--- src/rtl/upsampler_stream.sv ---
// upsampler_stream: streaming integer upsampler with valid/ready on both sides.
// Each accepted sample produces R output beats. Beat 0 carries the sample and
// beats 1..R-1 carry zero (mode 0) or the held sample (mode 1). The ratio and
// mode are captured at acceptance, so changes mid-group have no effect.
// Optional feature macro: UPSAMPLER_GAIN_COMP_EN. When defined, zero-stuff
// beat 0 carries s_data * R, saturated to the signed DATA_W range.
module upsampler_stream #(
    parameter int DATA_W    = 8,
    parameter int MAX_RATIO = 16,
    parameter int RW        = $clog2(MAX_RATIO + 1)
) (
    input  logic              clock,
    input  logic              reset,
    input  logic [RW-1:0]     ratio,
    input  logic              mode,
    input  logic              s_valid,
    output logic              s_ready,
    input  logic [DATA_W-1:0] s_data,
    output logic              m_valid,
    input  logic              m_ready,
    output logic [DATA_W-1:0] m_data,
    output logic              m_first
);

    typedef enum logic {
        IDLE,
        EMIT
    } state_t;

    state_t              state_q, state_d;
    logic [RW-1:0]       phase_q, phase_d;
    logic [RW-1:0]       ratio_q, ratio_d;
    logic                mode_q, mode_d;
    logic [DATA_W-1:0]   sample_q, sample_d;
    logic [DATA_W-1:0]   m_data_q, m_data_d;
    logic                m_first_q, m_first_d;

    logic [RW-1:0]       eff_ratio;
    logic [DATA_W-1:0]   beat0_data;
    logic                last_beat;
    logic                in_xfer;
    logic                out_xfer;

    // Effective ratio: 0 behaves as 1, anything above MAX_RATIO is clamped.
    always_comb begin
        if (ratio == '0) begin
            eff_ratio = RW'(1);
        end else if (ratio > RW'(MAX_RATIO)) begin
            eff_ratio = RW'(MAX_RATIO);
        end else begin
            eff_ratio = ratio;
        end
    end

`ifdef UPSAMPLER_GAIN_COMP_EN
    localparam int PW = DATA_W + RW + 1;
    localparam logic signed [PW-1:0] SAT_MAX = $signed({{(RW + 2){1'b0}}, {(DATA_W - 1){1'b1}}});
    localparam logic signed [PW-1:0] SAT_MIN = $signed({{(RW + 2){1'b1}}, {(DATA_W - 1){1'b0}}});

    logic signed [PW-1:0] gain_prod;

    // Zero-stuff beat 0 is scaled by R to restore passband gain; hold mode passes through.
    always_comb begin
        gain_prod = $signed(s_data) * $signed({1'b0, eff_ratio});
        if (mode) begin
            beat0_data = s_data;
        end else if (gain_prod > SAT_MAX) begin
            beat0_data = {1'b0, {(DATA_W - 1){1'b1}}};
        end else if (gain_prod < SAT_MIN) begin
            beat0_data = {1'b1, {(DATA_W - 1){1'b0}}};
        end else begin
            beat0_data = gain_prod[DATA_W-1:0];
        end
    end
`else
    // Beat 0 carries the accepted sample unmodified.
    always_comb begin
        beat0_data = s_data;
    end
`endif

    assign last_beat = (phase_q == (ratio_q - RW'(1)));
    assign m_valid   = (state_q == EMIT);
    // Ready depends only on state, phase, m_ready and reset; never on s_valid.
    assign s_ready   = !reset && ((state_q == IDLE) || (last_beat && m_ready));
    assign in_xfer   = s_valid && s_ready;
    assign out_xfer  = m_valid && m_ready;
    assign m_data    = m_data_q;
    assign m_first   = m_first_q;

    // Next-state logic: load on acceptance, otherwise advance or retire the group.
    always_comb begin
        // NOTE: every variable gets its hold value first so no path leaves it
        // unassigned; an unassigned path would infer a latch.
        state_d   = state_q;
        phase_d   = phase_q;
        ratio_d   = ratio_q;
        mode_d    = mode_q;
        sample_d  = sample_q;
        m_data_d  = m_data_q;
        m_first_d = m_first_q;

        if (in_xfer) begin
            // Acceptance happens from IDLE or on the last beat; both reload a group.
            state_d   = EMIT;
            phase_d   = '0;
            ratio_d   = eff_ratio;
            mode_d    = mode;
            sample_d  = s_data;
            m_data_d  = beat0_data;
            m_first_d = 1'b1;
        end else if (out_xfer) begin
            if (last_beat) begin
                state_d   = IDLE;
                m_first_d = 1'b0;
            end else begin
                phase_d   = phase_q + RW'(1);
                m_first_d = 1'b0;
                m_data_d  = mode_q ? sample_q : '0;
            end
        end
    end

    // State registers with synchronous active-high reset.
    always_ff @(posedge clock) begin
        // NOTE: sequential state uses non-blocking assignments so every register
        // samples the pre-edge values regardless of statement order.
        if (reset) begin
            state_q   <= IDLE;
            phase_q   <= '0;
            ratio_q   <= RW'(1);
            mode_q    <= 1'b0;
            sample_q  <= '0;
            m_data_q  <= '0;
            m_first_q <= 1'b0;
        end else begin
            state_q   <= state_d;
            phase_q   <= phase_d;
            ratio_q   <= ratio_d;
            mode_q    <= mode_d;
            sample_q  <= sample_d;
            m_data_q  <= m_data_d;
            m_first_q <= m_first_d;
        end
    end

endmodule

--- config.mk ---
export PLATFORM = asap7
export DESIGN_NAME = upsampler_stream
export DESIGN_NICKNAME = d
export VERILOG_FILES = /design/src/rtl/upsampler_stream.sv
export SDC_FILE = /design/constraint.sdc
export NUM_CORES = 1
export LEC_CHECK = 0
export ABC_AREA = 1
export BUFFER_PORTS_ARGS = -buffer_cell BUFx4_ASAP7_75t_R
export CAP_MARGIN = 10
export CORE_UTILIZATION = 53
export CORNER = WC
export CTS_BUF_LIST = BUFx8_ASAP7_75t_R
export CTS_CLUSTER_SIZE = 12
export DETAILED_ROUTE_END_ITERATION = 12
export PLACE_DENSITY = 0.75
export RECOVER_POWER = 25
export SYNTH_ARGS = -nofsm -noshare
export SYNTH_HDL_FRONTEND = slang
export SYNTH_SLANG_ARGS = --single-unit
--- constraint.sdc ---
# times in ps, capacitances in fF
create_clock -name clock -period 438 [get_ports clock]
set_clock_uncertainty 5 [all_clocks]
set_input_delay 43.8 -clock clock [delete_from_list [all_inputs] [get_ports clock]]
set_output_delay 43.8 -clock clock [all_outputs]
set_load 5 [all_outputs]
==> results of run 1 <==
layout make-up:
type | count | area [um2] | share of cell area [%]
clock buffer | 7 | 1.22 | 3.67
clock inverter | 1 | 0.0583 | 0.175
inverter | 35 | 1.72 | 5.15
multi-input combinational | 118 | 13.6 | 40.9
sequential | 29 | 8.46 | 25.3
tap | 48 | 1.40 | 4.19
timing repair buffer | 67 | 6.88 | 20.6
final timing paths:
kind,from,to,slack (ps)
max reg2reg,ratio_q[0]$_SDFFE_PP1P_,phase_q[1]$_SDFFE_PP0P_,-92
max,ratio_q[0]$_SDFFE_PP1P_,phase_q[1]$_SDFFE_PP0P_,-92
min,ratio[0],ratio_q[0]$_SDFFE_PP1P_,17
min reg2reg,sample_q[2]$_SDFFE_PP0P_,sample_q[2]$_SDFFE_PP0P_,74
cell families after synthesis:
kind of cell           share of synthesized area (%)
flip-flops                                      34.4
buffers and inverters                           10.0
XOR/XNOR                                        4.16
AO/OA/AOI/OAI                                   24.7
AND/OR/NAND/NOR                                 26.7
per-stage QoR:
| stage | total power, W | std cells | setup WS (ps) | area [um2] | hold WS [ps] |
|---|---|---|---|---|---|
| floorplan | 0.000110 | 190 | -63.3 | 24.7 | 45.5 |
| global placement | 0.000123 | 288 | -56.6 | 30.7 | 72.2 |
| global route | 0.000200 | 305 | -107 | 33.4 | 16.8 |
| detailed placement | 0.000124 | 288 | -68.8 | 30.7 | 72.6 |
| finish | 0.000194 | 305 | -92.3 | 33.4 | 17.4 |
| CTS | 0.000193 | 305 | -89.7 | 33.1 | 16.2 |
layer usage:
layer | wire length (um) | track usage [%] | vias up
M1 | - | - | 730
M2 | 181 | 17.5 | 905
M3 | 213 | 14.1 | 80
M4 | 36 | 2.90 | 21
M5 | 21 | 3.03 | 0
M6 | 0 | 0 | 0
M7 | 0 | 0 | -
power groups by stage:
stage | logic, W | registers, W | clock network, W
final | 0.0000563 | 0.0000732 | 0.0000646
after global routing | 0.0000586 | 0.0000734 | 0.0000677
after CTS | 0.0000547 | 0.0000732 | 0.0000655
after detailed placement | 0.0000494 | 0.0000750 | 0
after global placement | 0.0000485 | 0.0000749 | 0
after floorplan | 0.0000358 | 0.0000742 | 0
worst min-delay path, delay by kind of cell:
family	cells	cell delay, ps
buf+inv	1	34
compound gates	2	29
flip-flops by register name, summed over array words and instances (netlist names):
| register | cells |
|---|---|
| m_data | 8 |
| m_first | 1 |
| m_valid | 1 |
| mode_q | 1 |
| phase_q | 5 |
| ratio_q | 5 |
| sample_q | 8 |
what timing repair did:
action / in CTS / in global routing
endpoints found under the hold margin: 0 / 0
hold buffers: 0 / 0
cloned: 2 / 0
pin swaps: 7 / 4
resized for setup: 12 / 7
endpoints found under the setup margin: 28 / 30
setup buffers: 7 / 1
placed cells by master (no fill, tap or decap), types with 7 or more instances in the layout:
| master | synthesis | layout |
|---|---|---|
| OAI21x1 | 28 | 28 |
| DFFHQNx1 | 29 | 29 |
| NOR2x1 | 14 | 14 |
| BUFx6f | 2 | 13 |
| BUFx2 | 4 | 21 |
| INVx2 | 7 | 9 |
| BUFx8 | 0 | 7 |
| NAND2x1 | 16 | 16 |
| INVx1 | 27 | 25 |
| NAND3x1 | 9 | 9 |
| BUFx4 | 0 | 27 |
| AOI21x1 | 14 | 14 |
==> flow_summary.yaml, run 1 <==
final_layout:
  drive_above_1_share_pct: 39.7
  layout.nets: 274
  antenna_cells: 0
  utilization_pct: 76.3
  area_delta_synth_final_pct: 36.0
  fillers: 212
critical_path:
  cp_num_cells: 12
  crit_family: "simple AND/OR/NAND/NOR gates"
  endpoint_kind: "flip-flop"
  worst_path_most_repeated_cell: "OAI21x1"
  cp.required_ps: 479
  critPathBufInv: 3
  cp.arrival_ps: 571
  crit_chain: "AND2x2, AOI21x1, OAI21x1, NAND2x1, NOR2x2, BUFx6f, NAND2x2, OAI21x1, BUFx3, AO21x2, INVx3, AND3x1"
  slowest_stage: "DFFHQNx1"
  startpoint_type: "flip-flop"
  rr_worst_depth: 12
  crit_fanout: 6
  crit_path_max_incr_delay_ps: 113
  crit_type: "reg -> reg"
global_routing:
  grt_pass1_wl_um: 746
  grt_usage_pct: 7.68
  grt_max_degree: 14
  globalRouteOverflowTotal: 0
  grt_pass1_vias: 1691
placement:
  hpwl_um: 348
  gp_congestion: 0.498
  portBuffers: 28
die:
  fp-row-count: 24
  die_h_um: 8.81
  io_pins: 29
  initial_core_util_pct: 56.1
  dieArea_um2: 77.5
  die_w_um: 8.81
  core-area_um2: 43.7
power:
  power.density_nw_per_um2: 5810
  comb_power_share_pct: 29.0
  p_seq_share_pct: 37.7
  switching_power_w: 0.0000555
  p_clk_share_pct: 33.3
  p_leak_nw: 429
  p_int_w: 0.000138
  swShare_pct: 28.6
  vdd_drop_max_v: 0.00195
clock_network:
  cts_tree: "built"
  cts.sinks: 29
  cts_buffers: 5
  clk_path_buf_depth: 2
  clkLatencyLatePin_ps: 65
  cts-root-buf: "BUFx8"
  clk_pin_slew_ps: 20
  cts_max_level: 2
timing:
  hold_viol: 0
  setup_violations: 30
  rsz0062_at_grt: "true"
  max_freq_ghz: 1.89
  fin_crit_sh_pct: 121
  max-slew-margin-rel_pct: 51.0
  tns_ps: -2389
  max_slew.worst_pin.slew_ps: 157
  fin_crit_ps: 530
  slew_viol_final: 0
  setup_ws_ps: -92.3
drt:
  wire_per_inst_um: 1.49
  wirelength_um: 454
  firstDrtPassIters: 2
  vias: 1736
  drtIter0Drc: 23
  ant_nets: 0
  avgViaCountPerCell: 5.69
  drc: 0
logic_synthesis:
  synth_ff_type: "DFFHQNx1"
  async_flop_share_pct: 0
  synth_top_area_cell: "DFFHQNx1"
  seq_area_frac_synth_pct: 34.4
  yosysMostFrequentCell: "DFFHQNx1"
  avgSynthCellArea_um2: 0.129
  synth_nets: 208
  synthTopCellsByCount: "29 x DFFHQNx1, 28 x OAI21x1, 27 x INVx1"
  synth_top_area_share_pct: 34.4
  synth_cells: 190
  synth.cell_area_um2: 24.6
  yosys_register_bits: 29
  netlist_top_cells_area: "DFFHQNx1 34%, OAI21x1 13%, AOI21x1 6.7%, NAND3x1 5.9%, NAND2x1 5.7%"
  yosys_warnings: 1
  synth.distinct_cells: 29
run_status:
  violations: "negative setup slack"
  status: "finished with violations"
hold_path:
  whs_path_depth: 3
  hold_class: "in -> reg"
run:
  max-cap-violations: 0
Power figures use the tool's default switching activity.
==> run 2, diff against run 1 <==
- CORE_UTILIZATION: 53 -> 55
- clock period: 438 -> 640 ps (I/O delays scaled with it)
==> run 2 against run 1 <==
Compared with the run above: the run now ends clean; clock-buffer cell count fell by 2; cell area is 12% lower; critical endpoint is now s_ready; register-to-register slack improved by 190 ps; largest cell class unchanged.
==> flow_summary.yaml, run 2 (synthesized netlist as in run 1, its figures left out) <==
run_status:
  status: "completed"
drt:
  wire_per_inst_um: 1.42
  avgViaCountPerCell: 5.84
  vias: 1570
  wirelength_um: 381
  drtIter0Drc: 4
  firstDrtPassIters: 2
  drc: 0
  ant_nets: 0
clock_network:
  cts_hold_buffers: 0
  cts_buffers: 5
  cts_setup_buffers: 0
  clkLatencyLatePin_ps: 65
  cts-root-buf: "BUFx8"
  clk_path_buf_depth: 2
  cts_resized: 0
  clk_pin_slew_ps: 19
  cts_max_level: 2
  cts_tree: "built"
  cts.sinks: 29
timing:
  slew_viol_final: 0
  holdWs_ps: 37.0
  fin_crit_sh_pct: 94.9
  tns_ps: 0
  max_freq_ghz: 1.65
  fin_crit_ps: 607
  max-slew-margin-rel_pct: 51.8
  max_slew.worst_pin.slew_ps: 154
  rsz0062_at_grt: "false"
  setup_violations: 0
  hold_viol: 0
placement:
  portBuffers: 28
  hpwl_um: 314
  gp_congestion: 0.494
die:
  die_h_um: 8.68
  die_w_um: 8.68
  fp-row-count: 24
  dieArea_um2: 75.4
  core-area_um2: 43.0
  io_pins: 29
  initial_core_util_pct: 57.0
global_routing:
  grt_pass1_wl_um: 654
  globalRouteOverflowTotal: 0
  grt_pass1_vias: 1560
  grt_usage_pct: 6.82
  grt_max_degree: 17
power:
  vdd_drop_max_v: 0.00132
  p_int_w: 0.0000803
  switching_power_w: 0.0000352
  swShare_pct: 30.4
  power.density_nw_per_um2: 3960
  p_total_w: 0.000116
  p_clk_share_pct: 30.9
  comb_power_share_pct: 25.7
  p_seq_share_pct: 43.4
  p_leak_nw: 340
final_layout:
  layout_common_cells: "31 x INVx1, 29 x DFFHQNx1, 28 x OAI21x1, 28 x BUFx4, 16 x NAND2x1"
  area_delta_synth_final_pct: 19.1
  final_common_cell: "INVx1"
  fillers: 237
  antenna_cells: 0
  utilization_pct: 67.9
  layout.nets: 238
  drive_above_1_share_pct: 26.7
critical_path:
  reg2reg_slack_ps: 97
  cp.arrival_ps: 538
  cp.required_ps: 571
  startpoint_type: "flip-flop"
  worst_path_most_repeated_cell: "XOR2x1"
  crit_type: "reg -> out"
  endpoint_kind: "output port"
  crit_chain: "NAND2x2, XOR2x1, XOR2x1, NOR2x2, NAND3x1, AOI21x1, BUFx2, BUFx4"
  critPathBufInv: 2
  slowest_stage: "DFFHQNx1"
  crit_fanout: 10
  crit_path_max_incr_delay_ps: 122
  crit_family: "buffers and inverters"
run:
  max-cap-violations: 0
hold_path:
  hold_class: "in -> reg"
-- run 2: changes by cell type in the layout (fill, tap and decap cells not counted), sizes merged --
| cell | previous run | this run |
|---|---|---|
| BUF | 74 | 36 |
| INV | 36 | 38 |
-- run 2: worst paths after layout --
check	startpoint	endpoint	cells past startpoint
worst max-delay path	ratio_q[1]$_SDFFE_PP0P_	s_ready	8
worst min-delay path	ratio[0]	ratio_q[0]$_SDFFE_PP1P_	3
worst max register to register	ratio_q[1]$_SDFFE_PP0P_	m_data[7]$_SDFFE_PP0P_	12
worst min register to register	sample_q[4]$_SDFFE_PP0P_	sample_q[4]$_SDFFE_PP0P_	1
-- run 2: power groups by stage --
stage	Sequential [W]	Clock [W]	Combinational, W
final	0.0000503	0.0000358	0.0000298
after CTS	0.0000504	0.0000364	0.0000301
after global placement	0.0000515	0	0.0000296
after floorplan	0.0000508	0	0.0000243
after detailed placement	0.0000516	0	0.0000301
after global routing	0.0000505	0.0000379	0.0000313
-- run 2: stage by stage --
step	instance area, um2	worst slack (ps)	std cells
floorplan	24.6	137	190
global placement	28.2	104	261
detailed placement	28.2	91.6	261
CTS	29.2	32.4	269
global route	29.2	15.6	269
finish	29.2	32.9	269
-- run 2: area by class of cell --
cell class                      instances  area [um2]  share of cell area, %
Multi-Input combinational cell        118        13.6                   46.6
Sequential cell                        29        8.46                   28.9
Timing Repair Buffer                   31        3.08                   10.5
Inverter                               35        1.66                   5.69
Tap cell                               48        1.40                   4.79
Clock buffer                            5       0.875                   2.99
Clock inverter                          3       0.131                  0.449
-- run 2: metal layers --
layer  up-vias  share of wire, %  routed length, um  global-route usage, %
M3          63                46                177                   12.4
M4          18               9.2                 35                   3.73
M2         830                40                153                   15.0
M7           -                 0                  0                      0
M1         659                 -                  -                      -
M6           0                 0                  0                      0
M5           0               3.7                 14                   2.43
-- run 2: worst reg2reg max path, stage by stage, from the launching register on --
cell and delay [ps]:
DFFHQNx1 122, NAND2x2 44, XOR2x1 45, XOR2x1 46
NOR2x2 27, NAND2x2 29, NAND2x2 26, INVx4 20
AOI21x1 14, BUFx2 73, AOI21x1 37, OAI21x1 25
INVx2 14
==> run 3, diff against run 2 <==
- ABC_AREA: 1 -> unset
- CORE_ASPECT_RATIO: unset -> 0.5
- PLACE_DENSITY: 0.75 -> 0.83
==> run 3 against run 2 <==
Compared with the run above: global-route usage hardly changed; critical endpoint unchanged; sequential power hardly changed; first-iteration DRC count grew to 7.5 times the previous value; cell area is 8.3% lower; largest power group unchanged.
==> flow_summary.yaml, run 3 <==
timing:
  setup_violations: 0
  rsz0062_at_grt: "false"
  max_freq_ghz: 1.70
  fin_crit_ps: 587
  hold_viol: 0
  fin_crit_sh_pct: 91.7
  max_slew.worst_pin.slew_ps: 171
  max-slew-margin-rel_pct: 46.4
  tns_ps: 0
  slew_viol_final: 0
clock_network:
  clk_pin_slew_ps: 19
  cts_tree: "built"
  clkLatencyLatePin_ps: 66
  cts_resized: 0
  cts_setup_buffers: 0
  cts-root-buf: "BUFx8"
  cts_max_level: 2
  cts_buffers: 5
  clk_path_buf_depth: 2
  cts_hold_buffers: 0
  cts.sinks: 29
drt:
  wirelength_um: 356
  drtIter0Drc: 30
  vias: 1464
  wire_per_inst_um: 1.58
  ant_nets: 0
  firstDrtPassIters: 2
  drc: 0
  avgViaCountPerCell: 6.51
logic_synthesis:
  netlist_top_cells_area: "DFFHQNx1 37%, OA31x2 7.6%, AOI21x1 7.1%, AOI211x1 6.8%, INVx1 5.1%"
  yosys_warnings: 1
  synth_nets: 186
  synth_ff_type: "DFFHQNx1"
  synth_top_area_share_pct: 36.7
  avgSynthCellArea_um2: 0.137
  async_flop_share_pct: 0
  synth_cells: 168
  synth.cell_area_um2: 23.1
  yosysMostFrequentCell: "DFFHQNx1"
  seq_area_frac_synth_pct: 36.7
  synthTopCellsByCount: "29 x DFFHQNx1, 27 x INVx1, 14 x AOI21x1"
  synth.distinct_cells: 29
  yosys_register_bits: 29
  synth_top_area_cell: "DFFHQNx1"
power:
  p_leak_nw: 312
  power.density_nw_per_um2: 4290
  vdd_drop_max_v: 0.00132
  comb_power_share_pct: 23.9
  switching_power_w: 0.0000329
  p_clk_share_pct: 32.5
  swShare_pct: 28.6
  p_seq_share_pct: 43.7
  p_total_w: 0.000115
  p_int_w: 0.0000818
global_routing:
  globalRouteOverflowTotal: 0
  grt_pass1_wl_um: 622
  grt_usage_pct: 6.82
  grt_pass1_vias: 1477
  grt_max_degree: 29
critical_path:
  critPathCapture: "s_ready"
  reg2reg_slack_ps: 101
  endpoint_kind: "output port"
  crit_fanout: 22
  rr_worst_depth: 7
  timing.rr.end: "ratio_q[1]$_SDFFE_PP0P_"
  crit_chain: "XNOR2x2, AND4x1, OR3x1, AO21x2, AND2x2, BUFx4"
  cp.arrival_ps: 518
  rr_startpoint: "ratio_q[2]$_SDFFE_PP0P_"
  crit_type: "reg -> out"
  crit_path_max_incr_delay_ps: 109
  cp.required_ps: 571
  slowest_stage: "DFFHQNx1"
  crit_start: "ratio_q[1]$_SDFFE_PP0P_"
  startpoint_type: "flip-flop"
placement:
  placed_cell_area_um2: 25.8
  hpwl_um: 265
  gp_congestion: 0.506
  portBuffers: 28
  dp_cells: 217
final_layout:
  multiInputGateArea_um2: 12.3
  fillers: 205
  layout_common_cells: "29 x DFFHQNx1, 28 x INVx1, 28 x BUFx4"
  drive_above_1_share_pct: 34.2
  ff_latch_area_um2: 8.46
  stdcell_count: 225
  layout.nets: 210
  antenna_cells: 0
  fin_area_um2: 26.8
  area_delta_synth_final_pct: 16.2
  final_common_cell: "DFFHQNx1"
die:
  die_h_um: 6.58
  initial_core_util_pct: 58.5
  core-area_um2: 39.4
  fp-row-count: 16
  dieArea_um2: 73.4
  io_pins: 29
  die_w_um: 11.2
hold_path:
  min-delay-start: "reset"
  hold_class: "in -> reg"
run_status:
  status: "completed"
run:
  max-cap-violations: 0
run 3: logic make-up (layout without fill, tap and decap cells):
group	count (synthesis)	after routing	synth area share (%)
compound gates	58	58	33.9
simple gates	34	34	13.7
flops	29	29	36.7
buf+inv	39	64	10.2
xor+xnor	8	8	5.63
run 3: layout make-up:
type / instances / area share [%]
inverters: 27 / 4.41
clock buffers: 5 / 3.26
flip-flops and latches: 29 / 31.6
repair buffers: 29 / 10.9
multi-input cells: 100 / 45.8
clock inverters: 3 / 0.598
well taps: 32 / 3.48
run 3: per-stage QoR:
step           worst slack (ps)  hold WS (ps)  utilization, %
2_1_floorplan               165          75.1               -
3_3_place_gp                105          94.6            65.3
3_5_place_dp                101          95.4            65.3
4_1_cts                    53.8          37.6            68.0
5_1_grt                    38.7          38.0            68.0
6_report                   53.2          38.3            68.0
run 3: power groups by stage:
stage	sequential (W)	clock (W)	combinational, W
2_1_floorplan	0.0000509	0	0.0000225
3_3_place_gp	0.0000515	0	0.0000273
3_5_place_dp	0.0000515	0	0.0000275
4_1_cts	0.0000502	0.0000376	0.0000276
5_1_grt	0.0000504	0.0000395	0.0000286
6_report	0.0000502	0.0000373	0.0000274
run 3: worst min path at each step:
stage                                   end  slack, ps  cells past startpoint
global route           m_valid$_SDFFE_PP0P_         38                      2
global placement       m_first$_SDFFE_PP0P_         95                      2
CTS                    m_valid$_SDFFE_PP0P_         38                      2
floorplan           ratio_q[0]$_SDFFE_PP1P_         75                      2
finish                 m_valid$_SDFFE_PP0P_         38                      2
detailed placement     m_first$_SDFFE_PP0P_         95                      2
run 3: worst max-delay path, delay by kind of cell, from the launching register on:
kind	cells	cell delay (ps)
flip-flops	1	109
AND/OR/NAND/NOR	3	136
AO/OA/AOI/OAI	1	88
XOR/XNOR	1	69
buffers and inverters	1	47
run 3: routing by layer:
metal | track usage, % | up-vias | routed length, um
M5 | 3.28 | 0 | 22
M3 | 12.8 | 54 | 163
M4 | 3.76 | 28 | 22
M6 | 0 | 0 | 0
M2 | 13.8 | 759 | 147
M1 | - | 623 | -
M7 | 0 | - | 0
